`src/rtl/enemy_spawner_pkg.sv`:
```
// Shared types and screen constants for the enemy spawner and its neighbours.
package enemy_spawner_pkg;

   localparam int SCREEN_W = 640;
   localparam int SCREEN_H = 480;
   localparam int IDX_W    = 3;

   typedef enum logic {IDLE, CAPTURE} spawn_state_t;

   typedef struct packed {
      logic       act;
      logic [9:0] x;
      logic [8:0] y;
   } enemy_t;

endpackage

```
`src/rtl/enemy_spawner_if.sv`:
```
// Bundle between enemy_spawner, enemy_x_gen and the draw/collision logic.
interface enemy_spawner_if
   import enemy_spawner_pkg::*;
#(
   parameter int N_ENEMY = 4
) ();

   // next/spawned pulse high for exactly one cycle per spawn; x_in is sampled on
   // the edge that ends the pulse, the same edge on which enemy_x_gen advances.
   logic                 frame_tick;
   logic                 spawn_en;
   logic [9:0]           x_in;
   logic [N_ENEMY-1:0]   kill;
   logic                 next;
   logic                 spawned;
   logic                 escaped;
   logic [N_ENEMY-1:0]   active;
   logic [9:0]           ex [N_ENEMY];
   logic [8:0]           ey [N_ENEMY];
   spawn_state_t         state;

   modport slave (
      input  frame_tick, spawn_en, x_in, kill,
      output next, spawned, escaped, active, ex, ey, state
   );

   modport master (
      output frame_tick, spawn_en, x_in, kill,
      input  next, spawned, escaped, active, ex, ey, state
   );

endinterface

```
`src/rtl/enemy_spawner_lowest_free_enc.sv`:
```
// Finds the lowest-index free enemy slot; purely combinational.
module lowest_free_enc
   import enemy_spawner_pkg::*;
#(
   parameter int N = 4
) (
   input  logic [N-1:0]     active_i,
   output logic             found_o,
   output logic [IDX_W-1:0] idx_o
);

   // Scan downward so the last hit written is the lowest free index.
   always_comb begin
      found_o = 1'b0;
      idx_o   = '0;
      for (int i = N - 1; i >= 0; i--) begin
         if (!active_i[i]) begin
            found_o = 1'b1;
            idx_o   = IDX_W'(i);
         end
      end
   end

endmodule

```
`src/rtl/enemy_spawner.sv`:
```
// Enemy slot pool: periodic spawning from enemy_x_gen, per-frame descent,
// retirement on kill or on leaving the bottom of the screen.
module enemy_spawner
   import enemy_spawner_pkg::*;
#(
   parameter int N_ENEMY      = 4,
   parameter int SPAWN_PERIOD = 60,
   parameter int SPEED        = 2,
   parameter int Y_MAX        = SCREEN_H
) (
   input  logic            clk,
   input  logic            reset,
   enemy_spawner_if.slave  bus
);

   localparam int CNT_W = (SPAWN_PERIOD > 1) ? $clog2(SPAWN_PERIOD) : 1;
   localparam logic [CNT_W-1:0] CNT_LAST = CNT_W'(SPAWN_PERIOD - 1);

   spawn_state_t      state_q;
   logic [IDX_W-1:0]  sel_q;
   logic [CNT_W-1:0]  cnt_q;
   logic              pending_q;
   logic              next_q;
   logic              escaped_q, escaped_d;
   enemy_t            slot_q [N_ENEMY];
   enemy_t            slot_d [N_ENEMY];
   logic [9:0]        y_step [N_ENEMY];
   logic [N_ENEMY-1:0] act_vec;
   logic              free_found;
   logic [IDX_W-1:0]  free_idx;

   for (genvar g = 0; g < N_ENEMY; g++) begin : g_slot
      assign act_vec[g]    = slot_q[g].act;
      assign y_step[g]     = {1'b0, slot_q[g].y} + 10'(SPEED);
      assign bus.active[g] = slot_q[g].act;
      assign bus.ex[g]     = slot_q[g].x;
      assign bus.ey[g]     = slot_q[g].y;
   end

   assign bus.next    = next_q;
   assign bus.spawned = next_q;
   assign bus.escaped = escaped_q;
   assign bus.state   = state_q;

   lowest_free_enc #(.N(N_ENEMY)) u_enc (
      .active_i (act_vec),
      .found_o  (free_found),
      .idx_o    (free_idx)
   );

   // A new period request is kept even if it lands on the edge ending CAPTURE.
   always_ff @(posedge clk or posedge reset) begin
      if (reset) begin
         state_q   <= IDLE;
         sel_q     <= '0;
         cnt_q     <= '0;
         pending_q <= 1'b0;
         next_q    <= 1'b0;
      end else begin
         next_q <= 1'b0;
         if (bus.spawn_en && bus.frame_tick)
            cnt_q <= (cnt_q == CNT_LAST) ? '0 : cnt_q + CNT_W'(1);
         if (!bus.spawn_en)
            pending_q <= 1'b0;
         else if (bus.frame_tick && cnt_q == CNT_LAST)
            pending_q <= 1'b1;
         else if (state_q == CAPTURE)
            pending_q <= 1'b0;
         case (state_q)
            IDLE: begin
               if (pending_q && free_found) begin
                  sel_q   <= free_idx;
                  state_q <= CAPTURE;
                  next_q  <= 1'b1;
               end
            end
            CAPTURE: state_q <= IDLE;
            default: state_q <= IDLE;
         endcase
      end
   end

   always_comb begin
      slot_d    = slot_q;
      escaped_d = 1'b0;
      for (int i = 0; i < N_ENEMY; i++) begin
         if (state_q == CAPTURE && sel_q == IDX_W'(i)) begin
            slot_d[i].act = 1'b1;
            slot_d[i].x   = bus.x_in;
            slot_d[i].y   = '0;
         end else if (slot_q[i].act) begin
            if (bus.kill[i]) begin
               slot_d[i].act = 1'b0;
            end else if (bus.frame_tick) begin
               if (y_step[i] >= 10'(Y_MAX)) begin
                  slot_d[i].act = 1'b0;
                  escaped_d     = 1'b1;
               end else begin
                  slot_d[i].y = y_step[i][8:0];
               end
            end
         end
      end
   end

   always_ff @(posedge clk or posedge reset) begin
      if (reset) begin
         for (int i = 0; i < N_ENEMY; i++) slot_q[i] <= '0;
         escaped_q <= 1'b0;
      end else begin
         slot_q    <= slot_d;
         escaped_q <= escaped_d;
      end
   end

endmodule
```
`src/flat_wrapper.sv`:
```
// flat-port wrapper written by rule: the top's interface ports become plain ports
module enemy_spawner_flat import enemy_spawner_pkg::*;
#(
   parameter int N_ENEMY      = 4,
   parameter int SPAWN_PERIOD = 60,
   parameter int SPEED        = 2,
   parameter int Y_MAX        = SCREEN_H
)
  (clk, reset, bus_frame_tick, bus_spawn_en, bus_x_in, bus_kill, bus_next, bus_spawned, bus_escaped, bus_active, bus_ex, bus_ey, bus_state);
  enemy_spawner_if #(.N_ENEMY(N_ENEMY)) bus_i ();
  input  logic clk;
  input  logic reset;
  input wire logic [$bits(bus_i.frame_tick)-1:0] bus_frame_tick;
  input wire logic [$bits(bus_i.spawn_en)-1:0] bus_spawn_en;
  input wire logic [$bits(bus_i.x_in)-1:0] bus_x_in;
  input wire logic [$bits(bus_i.kill)-1:0] bus_kill;
  output wire logic [$bits(bus_i.next)-1:0] bus_next;
  output wire logic [$bits(bus_i.spawned)-1:0] bus_spawned;
  output wire logic [$bits(bus_i.escaped)-1:0] bus_escaped;
  output wire logic [$bits(bus_i.active)-1:0] bus_active;
  output wire logic [$bits(bus_i.ex)-1:0] bus_ex;
  output wire logic [$bits(bus_i.ey)-1:0] bus_ey;
  output wire logic [$bits(bus_i.state)-1:0] bus_state;
  assign bus_i.frame_tick = bus_frame_tick;
  assign bus_i.spawn_en = bus_spawn_en;
  assign bus_i.x_in = bus_x_in;
  assign bus_i.kill = bus_kill;
  assign bus_next = bus_i.next;
  assign bus_spawned = bus_i.spawned;
  assign bus_escaped = bus_i.escaped;
  assign bus_active = bus_i.active;
  assign bus_ex = {>>{bus_i.ex}};
  assign bus_ey = {>>{bus_i.ey}};
  assign bus_state = bus_i.state;
  enemy_spawner #(.N_ENEMY(N_ENEMY), .SPAWN_PERIOD(SPAWN_PERIOD), .SPEED(SPEED), .Y_MAX(Y_MAX)) u_core (.clk(clk), .reset(reset), .bus(bus_i));
endmodule
```
`config.mk`:
```
export PLATFORM = asap7
export DESIGN_NAME = enemy_spawner_flat
export DESIGN_NICKNAME = d
export VERILOG_FILES = /design/src/rtl/enemy_spawner_pkg.sv /design/src/rtl/enemy_spawner_if.sv /design/src/rtl/enemy_spawner_lowest_free_enc.sv /design/src/rtl/enemy_spawner.sv /design/src/flat_wrapper.sv
export SDC_FILE = /design/constraint.sdc
export NUM_CORES = 1
export LEC_CHECK = 0
export ABC_AREA = 1
export BUFFER_PORTS_ARGS = -buffer_cell BUFx2_ASAP7_75t_R
export CAP_MARGIN = 10
export CELL_PAD_IN_SITES_DETAIL_PLACEMENT = 0
export CELL_PAD_IN_SITES_GLOBAL_PLACEMENT = 2
export CORE_ASPECT_RATIO = 0.6
export CORE_MARGIN = 1
export CORE_UTILIZATION = 38
export CORNER = BC
export CTS_BUF_LIST = BUFx8_ASAP7_75t_R
export DETAILED_ROUTE_END_ITERATION = 7
export PLACE_DENSITY_LB_ADDON = 0.1
export SYNTH_ARGS = -nofsm -noshare
export SYNTH_HDL_FRONTEND = slang
export SYNTH_SLANG_ARGS = --single-unit
```
`constraint.sdc`:
```
# times in ps, capacitances in fF
create_clock -name clk -period 250 [get_ports clk]
set_input_delay 37.5 -clock clk [delete_from_list [all_inputs] [get_ports clk]]
set_output_delay 37.5 -clock clk [all_outputs]
set_load 5 [all_outputs]
```
==> results of run 1 <==
per-layer routing:
metal	vias to the layer above	share of wire	GRT usage
M1	1804	-	-
M2	2592	0.47	0.1878
M3	246	0.42	0.1268
M4	58	0.077	0.03171
M5	0	0.037	0.01870
M6	0	0	0
M7	-	0	0
final cells by class:
type,count,share of cell area
clock buffers,9,0.01877
clock inverters,7,0.005734
inverters,107,0.05786
multi-input cells,286,0.3546
flip-flops and latches,87,0.3930
well taps,76,0.02641
tie cells,91,0.04744
repair buffers,107,0.09609
worst max-delay path: cells and delay by family, from the launching register on:
| family | cells | cell delay (ps) |
|---|---|---|
| buffers and inverters | 2 | 32 |
| AOI/OAI and AO/OA | 2 | 28 |
| and+or+nand+nor | 4 | 72 |
| DFF | 1 | 58 |
report_power, final:
part	total [mW]	switching [mW]	internal [mW]
Combinational	1.11	0.676	0.434
Sequential	0.879	0.154	0.725
Clock	0.370	0.194	0.175
how the worst min path moves through the flow:
stage	endpoint	slack, ps	cells past startpoint
6_report	u_core.bus.ex[27]	9	2
5_1_grt	u_core.bus.ex[27]	7	2
4_1_cts	u_core.bus.ex[27]	8	2
3_5_place_dp	u_core.bus.ey[26]	40	1
3_3_place_gp	u_core.bus.ey[26]	39	1
2_1_floorplan	u_core.cnt_q[5]	38	1
flip-flops by register name (all words and copies together) (netlist names):
register and count:
u_core.bus.ex 40, u_core.bus.ey 32, u_core.cnt_q 6, u_core.bus.active 4, u_core.sel_q 2, u_core.bus.escaped 1
u_core.bus.next 1, u_core.pending_q 1
cells by family after synthesis:
family / after synthesis / share of synthesized area
and+or+nand+nor: 164 / 0.2440
buffers and inverters: 125 / 0.09112
AOI/OAI and AO/OA: 111 / 0.1605
DFF: 87 / 0.4771
xor gates and xnor gates: 11 / 0.02594
other: 2 / 0.001266
cell usage in the layout, fill, tap and decap left out, types with 14 or more instances in the layout:
cell         netlist  routed
INVx1             97      97
BUFx2             12      97
DFFASRHQNx1       87      87
TIEHIx1            1      87
NOR2x1            70      70
AO21x1            60      60
NAND2x1           30      30
OAI21x1           23      23
AND2x2            15      15
NAND3x1           14      14
per-stage QoR:
stage	worst slack [ps]	hold slack [ps]	util	instances	total power, mW
3_3_place_gp	47.48	39.46	0.4602	754	2.005
5_1_grt	36.48	6.663	0.4718	770	2.450
2_1_floorplan	54.26	38.05	-	589	1.750
3_5_place_dp	45.16	39.73	0.4602	754	2.007
4_1_cts	43.41	7.643	0.4718	770	2.379
6_report	44.66	8.631	0.4718	770	2.358
==> results.toml, run 1 <==
[power_and_ir_drop]
p_per_area_mw_per_mm2 = 28110
irDropWorstVdd_uv = 7709
power_leakage_nw = 40.01

[floorplan]
rows = 38
core_um2 = 177.8
start_util = 0.3887
io_pins = 102
die-width_um = 19.41
die-height_um = 12.45
dieArea_um2 = 241.6

[place]
port_buffers = 97
dpl.hpwl_um = 1100
place_congestion = 0.5377
place_area_um2 = 81.85

[grt]
grt_max_degree = 38
grt_usage = 0.07393
grt_overflow = 0
grt_pass1_wl_um = 2242
grt_pass1_vias = 4387

[setup_path]
crit_end = "u_core.bus.ey[6]"
slowest_stage = "DFFASRHQNx1"
cp_cell_sequence = "NOR2x2 > NAND2x2 > AOI21x1 > INVx2 > NAND2x1 > BUFx3 > AND2x2 > OAI21x1"
arrival_ps = 234
endpoint_kind = "flip-flop"
crit_fanout = 12
r2r_end = "u_core.bus.ey[6]"
rrSetupSlack_ps = 45
r2r_cells = 8
r2r-start = "u_core.bus.ey[1]"
startpoint = "u_core.bus.ey[1]"
cp.required_ps = 279
cp_slowest_stage_delay_ps = 58
critPathLaunchType = "flip-flop"
worst-setup-path-type = "reg -> reg"

[route]
drc_errors = 0
first_pass_iters = 3
drtAntennaViolNets = 0
wirelength_um = 1407
via_per_inst = 6.104
drtIter0Drc = 117
wl_m2_um = 659
num_vias = 4700
m4_length_um = 109
wire_per_inst_um = 1.827
route.m3.wl_um = 585

[finish]
fillers = 974
area_growth_pct = 21.39
post_route_cells_drive_above_1_share = 0.2781
finalNetCount = 707
seq_area_um2 = 32.98
design_area_um2 = 83.91
diodes = 0
multiInputGateArea_um2 = 29.76

[clocking]
clock_path_buffers = 2
numClockSinks = 87
clk_pin_slew_ps = 14
cts_resized = 0
holdBufCountCts = 0
cts_buffers = 9
cts_setup_buffers = 0
root_buffer = "BUFx8"
cts_tree = "done"
clock_latency_ps = 43
ctsHtreeMaxLevel = 3

[logic_synthesis]
netlist.area_leader.share = 0.4771
synth_cells = 500
syn-cell-area_um2 = 69.12
async_flop_share = 1.000
synthMostInstantiatedCell = "INVx1"
synth_flop_cell = "DFFASRHQNx1"
ys_ff_latch = 87
ys_types = 32
synthTopCellsByArea = "DFFASRHQNx1 48%, NOR2x1 8.9%, AO21x1 7.6%"
synth_common_cells = "97 x INVx1, 87 x DFFASRHQNx1, 70 x NOR2x1"
synth_top_area_cell = "DFFASRHQNx1"
yosysSeqAreaShare = 0.4771
ys_warn_count = 1
avgSynthCellArea_um2 = 0.1382

[hold_path]
hp-class = "in -> reg"
hp-start = "bus_x_in[7]"

[sta]
rsz0062_at_grt = "false"
worst_pin_slew_ps = 80.53
slew-limit-headroom = 0.7483
hold_violations = 0
fmax_mhz = 4870
finalSetupTns_ps = 0
finClkSkew_ps = 3.202
setup_viol = 0
period_share = 0.8214
fin_crit_ps = 205.3
finalMaxSlewViolations = 0

[run_status]
status = "completed"

[flow_run]
max-cap-violations = 0
(Power assumes the default switching activity.)
==> run 2, diff against run 1 <==
==> constraint.sdc (replaced) <==
# times in ps, capacitances in fF
create_clock -name clk -period 200 [get_ports clk]
set_input_delay 30 -clock clk [delete_from_list [all_inputs] [get_ports clk]]
set_output_delay 30 -clock clk [all_outputs]
set_load 5 [all_outputs]
==> results.toml, run 2 (same netlist as run 1, synthesis figures left out) <==
[route]
drc_errors = 0
wire_per_inst_um = 1.780
wirelength_um = 1406
via_per_inst = 6.048
num_vias = 4778
drtIter0Drc = 99
first_pass_iters = 4
drtAntennaViolNets = 0

[floorplan]
core_um2 = 177.8
start_util = 0.3887
die-width_um = 19.41
io_pins = 102
die-height_um = 12.45
dieArea_um2 = 241.6
rows = 38

[run_status]
status = "completed"

[setup_path]
cp_top_family = "simple AND/OR/NAND/NOR gates"
cp_slowest_stage_delay_ps = 52
slowest_stage = "DFFASRHQNx1"
endpoint_kind = "flip-flop"
arrival_ps = 216
worst-setup-path-type = "reg -> reg"
rrSetupSlack_ps = 12
crit_fanout = 7
critPathLaunchType = "flip-flop"
cp_cell_sequence = "NOR2x2 > NAND2x2 > AOI21x1 > INVx2 > NAND2x1 > BUFx6f > OA21x2 > NOR2x1"
cp.required_ps = 228
crit_buf_inv = 2

[clocking]
clock_path_buffers = 2
numClockSinks = 87
cts_tree = "done"
ctsHtreeMaxLevel = 3
clock_latency_ps = 42
root_buffer = "BUFx8"
cts_buffers = 9
clk_pin_slew_ps = 14
cts_resized = 0

[place]
dpl.hpwl_um = 1092
post-place-cells = 770
place_congestion = 0.5278
port_buffers = 97

[sta]
slew-limit-headroom = 0.7049
fmax_mhz = 5332
finClkSkew_ps = 2.637
worst_pin_slew_ps = 94.44
finalSetupTns_ps = 0
hold_violations = 0
setup_viol = 0
period_share = 0.9378
fin_crit_ps = 187.6
rsz0062_at_grt = "false"
finalMaxSlewViolations = 0

[finish]
final_cell_mix = "100 x BUFx2, 97 x INVx1, 87 x DFFASRHQNx1, 87 x TIEHIx1, 70 x NOR2x1"
diodes = 0
area_growth_pct = 24.30
post_route_cells_drive_above_1_share = 0.2983
finalNetCount = 727
final_common_cell = "BUFx2"
largest_register_ff_count = 40
stdcell_count = 790

[grt]
grt_usage = 0.07351
grt_pass1_vias = 4423
grt_overflow = 0
grt_max_degree = 26
grt_pass1_wl_um = 2246

[power_and_ir_drop]
irDropWorstVdd_uv = 7766
p_per_area_mw_per_mm2 = 35150
power_leakage_nw = 42.16

[hold_path]
hp-class = "in -> reg"

[flow_run]
max-cap-violations = 0
## run 2: changes by cell type in the layout (fill, tap and decap cells not counted)
cell and change:
BUFx2 +3, BUFx8 +1, BUFx6f +3, INVx2 -1
BUFx3 +14, INVx4 +1, INVx3 -1
## run 2: cell type report
cell class                      count  area (µm²)
Fill cell                         993       91.93
Tie cell                           91       3.980
Tap cell                           76       2.216
Sequential cell                    87       32.98
Clock buffer                       10       1.750
Clock inverter                      6      0.4374
Multi-Input combinational cell    286       29.76
Inverter                          107       4.855
Timing Repair Buffer              127       9.944
## run 2: final timing paths
check                                  startpoint                    to  depth (start not counted)
worst max-delay path             u_core.bus.ey[2]      u_core.bus.ey[5]                          8
worst min-delay path                  bus_x_in[6]     u_core.bus.ex[26]                          2
worst max register to register   u_core.bus.ey[2]      u_core.bus.ey[5]                          8
worst min register to register  u_core.bus.ey[26]     u_core.bus.ey[26]                          1
max in group asynchronous                   reset  u_core.bus.active[1]                          3
min in group asynchronous                   reset     u_core.bus.ey[26]                          2
## run 2: layer usage
| metal | vias to the layer above | track usage | routed length, µm |
|---|---|---|---|
| M7 | - | 0 | 0 |
| M2 | 2656 | 0.1889 | 662 |
| M1 | 1845 | - | - |
| M6 | 0 | 0 | 0 |
| M4 | 59 | 0.02930 | 99 |
| M3 | 218 | 0.1249 | 590 |
| M5 | 0 | 0.02029 | 53 |
## run 2: per-stage QoR
step	instance area [µm²]	utilization	hold slack (ps)	setup WS [ps]	power, mW
after detailed placement	83.43	0.4691	39.60	11.55	2.555
after floorplan	73.02	-	32.92	11.76	2.188
final	85.92	0.4831	1.821	12.45	3.020
after global routing	85.92	0.4831	0.2050	2.643	3.134
after CTS	85.61	0.4814	0.4159	9.952	3.044
after global placement	83.43	0.4691	38.94	15.73	2.550
## run 2: what timing repair did
| item | 4_1_cts | 5_1_grt |
|---|---|---|
| endpoints found under the hold margin | 0 | 3 |
| endpoints found under the setup margin | 0 | 1 |
| setup buffers | 0 | 1 |
| hold buffers | 0 | 3 |
## run 2: report_power, final
group,total (mW),leakage (nW),switching [mW],internal [mW]
clock network,0.484,1.82,0.243,0.241
registers,1.07,9.90,0.160,0.906
logic,1.47,30.4,0.883,0.586
